===== config.mk =====
export PLATFORM = ihp-sg13g2
export DESIGN_NAME = dm_access_unit
export DESIGN_NICKNAME = d
export VERILOG_FILES = /design/src/rtl/dm_pkg.sv /design/src/rtl/dm_load_ext.sv /design/src/rtl/dm_access_unit.sv
export SDC_FILE = /design/constraint.sdc
export NUM_CORES = 1
export LEC_CHECK = 0
export BUFFER_PORTS_ARGS = -buffer_cell sg13g2_buf_1
export CELL_PAD_IN_SITES_DETAIL_PLACEMENT = 1
export CELL_PAD_IN_SITES_GLOBAL_PLACEMENT = 2
export CORE_ASPECT_RATIO = 0.8
export CORE_UTILIZATION = 35
export CTS_CLUSTER_SIZE = 4
export DETAILED_ROUTE_END_ITERATION = 16
export MAX_ROUTING_LAYER = Metal4
export PLACE_DENSITY_LB_ADDON = 0.1
export REMOVE_ABC_BUFFERS = 1
export SLEW_MARGIN = 30
export SYNTH_ARGS = -nofsm -noshare
export SYNTH_HDL_FRONTEND = slang
export SYNTH_SLANG_ARGS = --single-unit

===== constraint.sdc =====
create_clock -name clk -period 2.1 [get_ports clk]
set_input_delay 0.105 -clock clk [delete_from_list [all_inputs] [get_ports clk]]
set_output_delay 0.105 -clock clk [all_outputs]
set_load 0.01 [all_outputs]

===== src/rtl/dm_pkg.sv =====
// dm_pkg: shared size codes, FSM state encodings and byte-enable constants for the data-memory access unit
package dm_pkg;
  typedef enum logic [1:0] {
    SZ_B = 2'd0,
    SZ_H = 2'd1,
    SZ_W = 2'd2,
    SZ_R = 2'd3
  } size_e;
  typedef enum logic [1:0] {
    S_IDLE = 2'd0,
    S_BUSY = 2'd1,
    S_DONE = 2'd2
  } state_e;
  localparam logic [3:0] BE_B  = 4'b0001;
  localparam logic [3:0] BE_HL = 4'b0011;
  localparam logic [3:0] BE_HH = 4'b1100;
  localparam logic [3:0] BE_W  = 4'b1111;
endpackage


===== src/rtl/dm_load_ext.sv =====
// dm_load_ext: selects the addressed byte/half lane of a raw read word and sign/zero-extends it to 32 bits
module dm_load_ext
  import dm_pkg::*;
(
  input  logic [1:0]  i_size,
  input  logic        i_unsigned,
  input  logic [1:0]  i_a,
  input  logic [31:0] i_raw,
  output logic [31:0] o_data
);
  logic [7:0]  w_byte;
  logic [15:0] w_half;
  logic        w_bsign;
  logic        w_hsign;
  assign w_byte  = i_raw[{i_a, 3'b000} +: 8];
  assign w_half  = i_a[1] ? i_raw[31:16] : i_raw[15:0];
  assign w_bsign = ~i_unsigned & w_byte[7];
  assign w_hsign = ~i_unsigned & w_half[15];
  // Reserved size falls through to the word path with the raw word unchanged
  always_comb begin
    o_data = (i_size == SZ_B) ? {{24{w_bsign}}, w_byte} :
             (i_size == SZ_H) ? {{16{w_hsign}}, w_half} : i_raw;
  end
endmodule


===== src/rtl/dm_access_unit.sv =====
// dm_access_unit: M-stage load/store unit with lane packing, req/ack memory handshake and load extension;
// define DM_ALIGN_EXC_EN to raise exc_o on misaligned half/word accesses instead of forcing them aligned
module dm_access_unit
  import dm_pkg::*;
#(
  parameter int AW = 32,
  parameter int DW = 32
) (
  input  logic          clk,
  input  logic          rst_n,
  input  logic          req_valid_i,
  input  logic          req_we_i,
  input  logic [1:0]    req_size_i,
  input  logic          req_unsigned_i,
  input  logic [AW-1:0] req_addr_i,
  input  logic [DW-1:0] req_wdata_i,
  output logic          stall_o,
  output logic          done_o,
  output logic [DW-1:0] rdata_o,
  output logic          exc_o,
  output logic          mem_req_o,
  output logic          mem_we_o,
  output logic [3:0]    mem_be_o,
  output logic [AW-1:0] mem_addr_o,
  output logic [DW-1:0] mem_wdata_o,
  input  logic          mem_ack_i,
  input  logic [DW-1:0] mem_rdata_i
);
  state_e        r_state;
  state_e        w_next;
  size_e         w_size;
  logic [1:0]    w_a;
  logic [3:0]    w_be;
  logic [DW-1:0] w_wdata;
  logic          w_exc;
  logic          w_start;
  logic [1:0]    r_size;
  logic          r_uns;
  logic [1:0]    r_a;
  logic [31:0]   w_ext;

  assign w_size = size_e'(req_size_i);

  // Force the lane offset aligned for the access size, then derive byte enables and replicated store data
  always_comb begin
    w_a     = (w_size == SZ_B) ? req_addr_i[1:0] :
              (w_size == SZ_H) ? {req_addr_i[1], 1'b0} : 2'b00;
    w_be    = (w_size == SZ_B) ? BE_B << w_a :
              (w_size == SZ_H) ? (w_a[1] ? BE_HH : BE_HL) : BE_W;
    w_wdata = (w_size == SZ_B) ? {4{req_wdata_i[7:0]}} :
              (w_size == SZ_H) ? {2{req_wdata_i[15:0]}} : req_wdata_i;
  end

`ifdef DM_ALIGN_EXC_EN
  logic w_mis;
  // Misaligned half (odd address) or word/reserved (any low bit set) is trapped instead of issued
  always_comb begin
    w_mis = ((w_size == SZ_H) && req_addr_i[0]) ||
            ((w_size == SZ_W || w_size == SZ_R) && (req_addr_i[1:0] != 2'b00));
    w_exc = w_mis;
  end
`else
  assign w_exc = 1'b0;
`endif

  assign w_start = (r_state == S_IDLE) && req_valid_i && !w_exc;
  assign stall_o = req_valid_i && (r_state != S_DONE);

  dm_load_ext u_ext (
    .i_size     (r_size),
    .i_unsigned (r_uns),
    .i_a        (r_a),
    .i_raw      (mem_rdata_i),
    .o_data     (w_ext)
  );

  // Next-state: DONE lasts one cycle and ignores req_valid_i so the completed instruction can advance
  always_comb begin
    w_next = r_state;
    case (r_state)
      S_IDLE:  w_next = req_valid_i ? (w_exc ? S_DONE : S_BUSY) : S_IDLE;
      S_BUSY:  w_next = mem_ack_i ? S_DONE : S_BUSY;
      S_DONE:  w_next = S_IDLE;
      default: w_next = S_IDLE;
    endcase
  end

  // State register
  always_ff @(posedge clk or negedge rst_n) begin
    if (!rst_n) r_state <= S_IDLE;
    else        r_state <= w_next;
  end

  // Registered memory interface, completion pulse and load result
  always_ff @(posedge clk or negedge rst_n) begin
    if (!rst_n) begin
      done_o      <= 1'b0;
      exc_o       <= 1'b0;
      rdata_o     <= '0;
      mem_req_o   <= 1'b0;
      mem_we_o    <= 1'b0;
      mem_be_o    <= 4'b0000;
      mem_addr_o  <= '0;
      mem_wdata_o <= '0;
      r_size      <= 2'b00;
      r_uns       <= 1'b0;
      r_a         <= 2'b00;
    end else begin
      done_o <= (w_next == S_DONE);
      exc_o  <= (r_state == S_IDLE) && req_valid_i && w_exc;
      if (w_start) begin
        mem_req_o   <= 1'b1;
        mem_we_o    <= req_we_i;
        mem_be_o    <= w_be;
        mem_addr_o  <= {req_addr_i[AW-1:2], 2'b00};
        mem_wdata_o <= w_wdata;
        r_size      <= req_size_i;
        r_uns       <= req_unsigned_i;
        r_a         <= w_a;
      end
      if ((r_state == S_BUSY) && mem_ack_i) begin
        mem_req_o <= 1'b0;
        if (!mem_we_o) rdata_o <= w_ext;
      end
    end
  end
endmodule


==> results of run 1 <==
state kept, by name, summed over array words and instances (netlist names), 2 cells and up:
| name | count |
|---|---|
| mem_be_o | 4 |
| mem_addr_o | 30 |
| mem_wdata_o | 32 |
| rdata_o | 32 |
| r_a | 2 |
| r_size | 2 |
layer usage:
layer | wire length (µm) | global-route usage | part of all wire
Metal4 | 257 | 0 | 0.0098
Metal2 | 13700 | 0.214 | 0.52
Metal5 | 0 | - | 0
Metal3 | 12400 | 0.149 | 0.47
cell families (layout without fill, tap and decap cells):
family,after synthesis,after routing,synth area share
multiplexers,69,69,0.136
flip-flops,107,107,0.561
AND/OR/NAND/NOR,143,143,0.132
buffers and inverters,64,340,0.0575
other,1,3,0.000776
AO/OA/AOI/OAI,101,101,0.113
final cells by class:
type,instances,share of cell area
clock buffer,17,0.0616
clock inverter,5,0.00224
inverter,22,0.00984
multi-input combinational,313,0.293
sequential,107,0.431
tie,3,0.00179
timing repair buffer,296,0.201
cells in the mapped netlist:
cell,number
nor2b_1,28
mux2_1,68
a22oi_1,25
o21ai_1,12
and2_1,21
nor3_2,2
buf_2,21
nand3b_1,1
buf_16,1
a21o_1,3
a21oi_2,1
inv_1,22
or2_1,2
buf_4,5
dfrbpq_1,107
nor3_1,1
nand2_1,28
mux4_1,1
nor2_2,1
a221oi_1,15
buf_1,15
nor2_1,20
a21oi_1,45
nand2b_1,5
tielo,1
nand3_1,34
power by group through the flow:
stage          logic (mW)  clock network, mW  registers [mW]
2_1_floorplan       0.785                  0            4.28
3_3_place_gp         1.78                  0            4.16
3_5_place_dp         1.82                  0            4.17
4_1_cts              1.86               1.78            4.15
5_1_grt              2.03               1.87            4.22
6_report             1.84               1.75            4.14
metrics by stage:
stage	cells	cell area [µm²]	power, mW
after floorplan	445	8940	5.07
after global placement	708	10900	5.94
after detailed placement	709	10900	5.98
after CTS	761	12100	7.79
after global routing	763	12200	8.12
final	763	12200	7.73
critical path, stage by stage (launching register included):
cell      delay, ns
dfrbpq_1       0.26
nor2b_1        0.42
or2_1          0.34
a22oi_1        0.16
a22oi_1        0.11
path summary, 6_finish.rpt:
path	end	slack, ns	from	cells after the start
max	rdata_o[5]	0.68	r_size[0]	4
min	rdata_o[19]	0.04	mem_rdata_i[19]	3
min reg2reg	r_state[0]	0.30	done_o	1
max reg2reg	rdata_o[5]	0.68	r_size[0]	4
max in group asynchronous	mem_addr_o[20]	1.25	rst_n	4
min in group asynchronous	rdata_o[31]	0.31	rst_n	2
repair_timing:
action	in CTS	in global routing
setup endpoints to repair	0	0
hold buffers	30	2
hold endpoints to repair	30	2
setup buffers	0	0
==> results.json, run 1 <==
{
  "hpwl_um": 20300,
  "endpoint_kind": "flip-flop",
  "drv_cap": 0,
  "first_global_vias": 5146,
  "required_ns": 2.27,
  "initial_core_util": 0.357,
  "routed_wl_um": 26300,
  "drive_above_1_share": 0.0301,
  "synth_seq_area_share": 0.561,
  "antenna_found_initial": 0,
  "leakage_nw": 890,
  "synth_top_cell_by_area": "dfrbpq_1",
  "crit_fanout": 8,
  "fillers": 1760,
  "ys_ff_latch": 107,
  "cts_buffer_depth": 2,
  "synth_top_area_frac": 0.561,
  "rsz0062_at_grt": "no",
  "taps": 0,
  "core_um2": 26200,
  "p_sw_mw": 1.91,
  "worst_slack_ns": 0.682,
  "grt_pass1_wl_um": 39400,
  "pwr-share-comb": 0.238,
  "hold_violations": 0,
  "ant_nets": 0,
  "syn-cell-area_um2": 9350,
  "syn-mean-instance-area_um2": 19.3,
  "yosys_warnings": 1,
  "fin_crit_ns": 1.42,
  "p_sw_frac": 0.247,
  "grt-ovfl-total": 0,
  "track_usage": 0.123,
  "yosysUniqueCellTypes": 26,
  "grt_max_degree": 17,
  "vdd_ir_drop_max_uv": 6280,
  "arrival_ns": 1.59,
  "die_h_um": 181,
  "status": "finished, violations left",
  "clock_latency_ns": 0.30,
  "gp_congestion": 0.690,
  "power_density_nw_per_um2": 635,
  "port_buffers": 205,
  "cts-root-buf": "buf_8",
  "multi_input_area_um2": 3560,
  "slew_headroom": 0.823,
  "drv_fanout": 1,
  "die_area_um2": 39400,
  "dr.pass1.iters": 4,
  "finalSetupViolations": 0,
  "mostFrequentLayoutCell": "buf_1",
  "cts.sinks": 107,
  "fin_nets": 864,
  "syn2layout_area_growth_pct": 30.2,
  "holdWs_ns": 0.0365,
  "timing.final.max_slew_violations": 0,
  "worst_setup_path_start_kind": "flip-flop",
  "cts_tree": "built",
  "crit_type": "reg2reg",
  "hold_path_class": "in2reg",
  "wire_per_inst_um": 34.5,
  "n_antenna_cell": 0,
  "io_pins": 209,
  "pwr-share-clk": 0.227,
  "die_x_um": 218,
  "drt_iter0_drc": 202,
  "numCtsBuffers": 17,
  "ys_top_cells_by_area": "dfrbpq_1 56%, mux2_1 13%, a21oi_1 4.4%, nand3_1 3.3%, a22oi_1 2.9%",
  "failed_checks": "max-fanout violations",
  "cts-resized-gates": 0,
  "final.setup.tns_ns": 0,
  "std_cell_rows": 38,
  "fmax_mhz": 705,
  "seq_power_share": 0.536,
  "via_count": 4527,
  "layout_common_cells": "262 x buf_1, 107 x dfrbpq_1, 68 x mux2_1, 45 x a21oi_1, 34 x nand3_1",
  "drc": 0,
  "clkTransAtPathRegs_ns": 0.03,
  "finClkSkew_ns": 0.00394,
  "worstMarginPinSlew_ns": 0.444,
  "ff_latch_area_um2": 5240,
  "synthCells": 485,
  "fin_util": 0.464,
  "htree_levels": 4,
  "timing.final.crit_share": 0.675,
  "vias_per_cell": 5.93,
  "place_ws_ns": 0.672,
  "p_int_mw": 5.81
}
(Power assumes the default switching activity.)
==> run 2: changes to the inputs <==
--- a/config.mk
+++ b/config.mk
@@ -9,7 +9,7 @@
 export CELL_PAD_IN_SITES_DETAIL_PLACEMENT = 1
 export CELL_PAD_IN_SITES_GLOBAL_PLACEMENT = 2
 export CORE_ASPECT_RATIO = 0.8
-export CORE_UTILIZATION = 35
+export CORE_UTILIZATION = 30
 export CTS_CLUSTER_SIZE = 4
 export DETAILED_ROUTE_END_ITERATION = 16
 export MAX_ROUTING_LAYER = Metal4
==> constraint.sdc (replaced) <==
create_clock -name clk -period 1.3 [get_ports clk]
set_input_delay 0.065 -clock clk [delete_from_list [all_inputs] [get_ports clk]]
set_output_delay 0.065 -clock clk [all_outputs]
set_load 0.01 [all_outputs]
==> run 2 against run 1 <==
Net effect:
- the flow still finishes with violations (max-fanout violations)
- register-to-register slack got worse by 0.57 ns
- global-route usage is 1.1 points lower
- flip-flop and latch count did not move
- utilization shrank 4.8 points
- clock power up 62%
- first-iteration DRC count shrank 4.5%
- non-clock buffer count grew 37
- die area grew 14%
- hold slack lost 0.026 ns
- critical path type unchanged
- largest cell class unchanged
==> results.json, run 2 (same netlist as run 1, synthesis figures left out) <==
{
  "status": "finished, violations left",
  "failed_checks": "max-fanout violations",
  "finClkSkew_ns": 0.00405,
  "numCtsBuffers": 17,
  "hold_violations": 0,
  "holdPathStages": 3,
  "layout_common_cells": "263 x buf_1, 107 x dfrbpq_1, 68 x mux2_1, 51 x dlygate4sd3_1, 45 x a21oi_1",
  "initial_core_util": 0.306,
  "die_area_um2": 44800,
  "reg.largest.list": "mem_wdata_o (32), rdata_o (32), mem_addr_o (30)",
  "track_usage": 0.112,
  "fin_nets": 901,
  "grt_max_degree": 17,
  "power_density_nw_per_um2": 990,
  "timing.final.crit_share": 0.910,
  "cts_buffer_depth": 2,
  "rr_endpoint": "rdata_o[17]",
  "dr.pass1.iters": 4,
  "cts-root-buf": "buf_8",
  "std_cell_rows": 41,
  "port_buffers": 205,
  "die_x_um": 232,
  "drt_iter0_drc": 193,
  "crit_fanout": 7,
  "htree_levels": 4,
  "fin_crit_ns": 1.18,
  "multi_input_area_um2": 3570,
  "worstMarginPinSlew_ns": 0.349,
  "slew_headroom": 0.861,
  "leakage_nw": 1130,
  "die_h_um": 193,
  "reg2reg_slack_ns": 0.12,
  "fmax_mhz": 845,
  "hold_path_class": "in2reg",
  "required_ns": 1.47,
  "worst_setup_path_start_kind": "flip-flop",
  "r2r_cells": 6,
  "fin_util": 0.417,
  "fillers": 2090,
  "routed_wl_um": 27400,
  "cts_tree": "built",
  "drv_fanout": 1,
  "crit_type": "reg2reg",
  "cts.sinks": 107,
  "regToRegStartpoint": "done_o",
  "final.setup.tns_ns": 0,
  "vdd_ir_drop_max_uv": 10300,
  "ff_latch_area_um2": 5240,
  "via_count": 4615,
  "wire_per_inst_um": 34.2,
  "hpwl_um": 21000,
  "drc": 0,
  "clkTransAtPathRegs_ns": 0.03,
  "taps": 0,
  "first_global_vias": 5264,
  "drv_cap": 0,
  "min_to": "r_state[0]",
  "vias_per_cell": 5.77,
  "endpoint_kind": "flip-flop",
  "min_from": "req_valid_i",
  "mostFrequentLayoutCell": "buf_1",
  "finalSetupViolations": 0,
  "grt-ovfl-total": 0,
  "rsz0062_at_grt": "no",
  "arrival_ns": 1.36,
  "io_pins": 209,
  "clock_latency_ns": 0.30,
  "syn2layout_area_growth_pct": 35.9,
  "antenna_found_initial": 0,
  "core_um2": 30500,
  "timing.final.max_slew_violations": 0,
  "ant_nets": 0,
  "gp_congestion": 0.678,
  "n_antenna_cell": 0,
  "drive_above_1_share": 0.0525,
  "grt_pass1_wl_um": 40400,
  "holdWs_ns": 0.0101
}
[run 2: cell types whose count changed in the layout (fill, tap and decap cells not counted)]
cell / delta
or2_2: +1
dlygate4sd3_1: +19
buf_2: +12
buf_8: +4
or2_1: -1
and2_2: +1
buf_1: +1
buf_4: +1
and2_1: -1
[run 2: how the worst max path moves through the flow]
stage | start | slack (ns) | end
final | done_o | 0.12 | rdata_o[17]
after global routing | r_state[0] | 0.005 | rdata_o[17]
after floorplan | done_o | -0.36 | mem_be_o[2]
after CTS | r_state[0] | 0.06 | rdata_o[17]
after global placement | done_o | 0.13 | rdata_o[18]
after detailed placement | r_state[0] | 0.07 | rdata_o[30]
[run 2: metal layers]
metal / routed length, µm / global-route usage / vias to the layer above
Metal1: - / - / 2405
Metal2: 14500 / 0.195 / 2177
Metal3: 12600 / 0.134 / 33
Metal4: 214 / 0 / 0
Metal5: 0 / - / -
[run 2: final cells by class]
type | count | share of cell area
inverters | 22 | 0.00942
repair buffers | 333 | 0.235
clock buffers | 17 | 0.0590
tie cells | 3 | 0.00171
multi-input cells | 313 | 0.281
flip-flops and latches | 107 | 0.412
clock inverters | 5 | 0.00214
[run 2: power breakdown]
part / internal, mW / switching, mW / total (mW)
registers: 6.19 / 0.498 / 6.69
clock network: 1.85 / 0.971 / 2.83
logic: 1.43 / 1.63 / 3.06
total: 9.47 / 3.10 / 12.6
[run 2: per-stage QoR]
step | worst slack [ns] | power, mW | cells | instance area, µm²
final | 0.117 | 12.6 | 800 | 12700
after CTS | 0.0628 | 12.7 | 797 | 12700
after global routing | 0.00457 | 13.2 | 800 | 12700
after global placement | 0.129 | 9.69 | 724 | 11100
after floorplan | -0.358 | 8.19 | 445 | 8940
after detailed placement | 0.0661 | 9.73 | 724 | 11100
[run 2: what timing repair did]
| action | 4_1_cts | 5_1_grt |
|---|---|---|
| hold endpoints to repair | 54 | 0 |
| setup buffers | 0 | 3 |
| setup endpoints to repair | 0 | 18 |
| hold buffers | 51 | 0 |
| gates resized for setup | 0 | 4 |
[run 2: worst max-delay path, stage by stage (launching register included)]
cell and delay [ns]:
dfrbpq_1 0.21, nand3b_1 0.20, or2_2 0.24, buf_1 0.16
buf_1 0.13, nand2_1 0.05, nand3_1 0.08
==> run 3: changes to the inputs <==
--- a/config.mk
+++ b/config.mk
@@ -5,11 +5,12 @@
 export SDC_FILE = /design/constraint.sdc
 export NUM_CORES = 1
 export LEC_CHECK = 0
+export ABC_AREA = 1
 export BUFFER_PORTS_ARGS = -buffer_cell sg13g2_buf_1
 export CELL_PAD_IN_SITES_DETAIL_PLACEMENT = 1
 export CELL_PAD_IN_SITES_GLOBAL_PLACEMENT = 2
 export CORE_ASPECT_RATIO = 0.8
-export CORE_UTILIZATION = 30
+export CORE_UTILIZATION = 29
 export CTS_CLUSTER_SIZE = 4
 export DETAILED_ROUTE_END_ITERATION = 16
 export MAX_ROUTING_LAYER = Metal4
==> run 3 against run 2 <==
Net effect:
- the run still ends with max-fanout violations unresolved
- clock-buffer cell count unchanged
- area after synthesis up 4.2%
- largest power group unchanged
- critical path type unchanged
- critical path depth down 1
==> results.json, run 3 <==
{
  "timing.final.crit_share": 0.938,
  "clock_latency_ns": 0.30,
  "n_antenna_cell": 0,
  "fillers": 2337,
  "yosysMostFrequentCell": "dfrbpq_1",
  "cpPeakStageDelay_ns": 0.28,
  "rsz0062_at_grt": "yes",
  "slew_headroom": 0.827,
  "layout_common_cells": "263 x buf_1, 107 x dfrbpq_1, 72 x nand2_1, 54 x inv_1",
  "power_density_nw_per_um2": 1030,
  "globalRoutemetal3Util": 0.131,
  "synth_common_cells": "107 x dfrbpq_1, 73 x nand2_1, 52 x a21oi_1",
  "finClkSkew_ns": 0.00619,
  "htree_levels": 4,
  "r2r_cells": 5,
  "synth_top_flop_cell": "dfrbpq_1",
  "track_usage": 0.107,
  "mostFrequentLayoutCell": "buf_1",
  "routed_wl_um": 27700,
  "via_count": 4911,
  "die_x_um": 240,
  "holdWs_ns": 0.00560,
  "finalPower_mw": 13.7,
  "grt-ovfl-total": 0,
  "hpwl_um": 22500,
  "failed_checks": "max-fanout violations",
  "synth_top_area_frac": 0.538,
  "slowest_stage": "nor3_1",
  "grt_pass1_wl_um": 41700,
  "final.setup.tns_ns": 0,
  "cp_top_family": "buffers and inverters",
  "drv_cap": 0,
  "reg.largest.list": "mem_wdata_o (32), rdata_o (32), mem_addr_o (30)",
  "ys_top_cells_by_area": "dfrbpq_1 54%, mux2_1 7.3%, nand2_1 5.4%, a21oi_1 4.8%, o21ai_1 4.1%",
  "leakage_nw": 1260,
  "ant_nets": 0,
  "timing.final.max_slew_violations": 0,
  "wire_per_inst_um": 30.8,
  "required_ns": 1.48,
  "synth_seq_area_share": 0.538,
  "grt_use_metal4": 0,
  "globalRoutemetal2Util": 0.184,
  "ys_ff_latch": 107,
  "multi_input_area_um2": 3810,
  "gp_congestion": 0.716,
  "grt_max_degree": 17,
  "io_pins": 209,
  "rr_endpoint": "mem_addr_o[18]",
  "crit_type": "reg2reg",
  "min_to": "mem_wdata_o[5]",
  "cts_tree": "built",
  "finalSetupViolations": 0,
  "syn2layout_area_growth_pct": 36.3,
  "fmax_mhz": 820,
  "antenna_found_initial": 0,
  "hold_violations": 0,
  "yosysUniqueCellTypes": 26,
  "drv_fanout": 1,
  "min_from": "req_wdata_i[5]",
  "cts_buffer_depth": 2,
  "hold_path_class": "in2reg",
  "fin_cells": 899,
  "dr.pass1.iters": 4,
  "numCtsBuffers": 17,
  "cts-root-buf": "buf_8",
  "die_area_um2": 47700,
  "status": "finished, violations left",
  "vias_per_cell": 5.46,
  "taps": 0,
  "vdd_ir_drop_max_uv": 9970,
  "fin_crit_ns": 1.22,
  "first_global_vias": 5716,
  "holdPathStages": 2,
  "initial_core_util": 0.293,
  "clkTransAtPathRegs_ns": 0.03,
  "drive_above_1_share": 0.109,
  "ff_latch_area_um2": 5240,
  "port_buffers": 205,
  "cts.sinks": 107,
  "arrival_ns": 1.40,
  "fin_nets": 1000,
  "drc": 0,
  "worst_setup_path_start_kind": "flip-flop",
  "syn-cell-area_um2": 9740,
  "crit_fanout": 8,
  "grt_most_used_layer": "Metal2",
  "cp_cell_sequence": "nor3_1, buf_1, buf_8, buf_2, mux2_1",
  "die_h_um": 199,
  "fin_util": 0.400,
  "std_cell_rows": 43,
  "worstMarginPinSlew_ns": 0.435,
  "dp_cells": 823,
  "syn-mean-instance-area_um2": 17.2,
  "yosys_warnings": 1,
  "regToRegStartpoint": "done_o",
  "synth_top_cell_by_area": "dfrbpq_1",
  "drt_iter0_drc": 177,
  "endpoint_kind": "flip-flop",
  "reg2reg_slack_ns": 0.08,
  "path_buf_inv": 3,
  "core_um2": 33200,
  "synthCells": 565
}
[run 3: cell types whose count changed after synthesis, moves of 19 or more]
cell,delta
nand2b_1,+20
mux2_1,-29
nor2b_2,+20
nor3_2,+20
nor2_1,+20
inv_1,+28
nor2b_1,-22
nand2_1,+45
o21ai_1,+32
and2_1,-19
[run 3: metrics by stage]
| step | cell area [µm²] | setup slack [ns] |
|---|---|---|
| 2_1_floorplan | 9360 | -3.47 |
| 3_5_place_dp | 11600 | 0.0549 |
| 6_report | 13300 | 0.0805 |
| 3_3_place_gp | 11600 | 0.147 |
| 5_1_grt | 13300 | -0.0180 |
| 4_1_cts | 13200 | 0.0274 |
[run 3: worst max-delay path by stage]
stage | start | end | slack (ns) | cells past startpoint
CTS | r_state[0] | rdata_o[25] | 0.03 | 9
finish | done_o | mem_addr_o[18] | 0.08 | 5
global route | r_state[0] | rdata_o[30] | -0.02 | 9
floorplan | done_o | mem_be_o[0] | -3.47 | 5
detailed placement | done_o | mem_wdata_o[21] | 0.05 | 6
global placement | r_state[0] | rdata_o[23] | 0.15 | 9
[run 3: logic make-up (layout without fill, tap and decap cells)]
kind of cell    count (synthesis)  after routing  share of synthesized area
simple gates                  215            215                      0.204
compound gates                116            116                      0.114
flops                         107            107                      0.538
buf+inv                        87            419                     0.0702
mux                            39             39                     0.0726
other cells                     1              3                   0.000745
[run 3: area by class of cell]
type,instances,area share
clock buffer,17,0.0564
sequential,107,0.395
multi-input combinational,370,0.287
clock inverter,5,0.00205
tie,3,0.00164
inverter,52,0.0220
timing repair buffer,345,0.236
[run 3: worst register-to-register path, stage delays in order (launching register included)]
cell,delay (ns)
dfrbpq_1,0.20
nor3_1,0.28
buf_1,0.19
buf_8,0.11
buf_2,0.15
mux2_1,0.19
[run 3: what timing repair did]
action,CTS,global route
hold buffers,50,2
resized for setup,0,5
hold endpoints to repair,51,2
setup buffers,0,2
setup endpoints to repair,0,17
[run 3: power breakdown]
part / total, mW / internal, mW / switching (mW)
combinational: 3.98 / 1.86 / 2.12
sequential: 6.92 / 6.40 / 0.523
clock: 2.85 / 1.85 / 0.994
total: 13.7 / 10.1 / 3.64
[run 3: layer usage]
layer   part of all wire  wire length (µm)  vias up
Metal4            0.0043               118        0
Metal1                 -                 -     2606
Metal2              0.52             14400     2275
Metal3              0.47             13100       30
Metal5                 0                 0        -
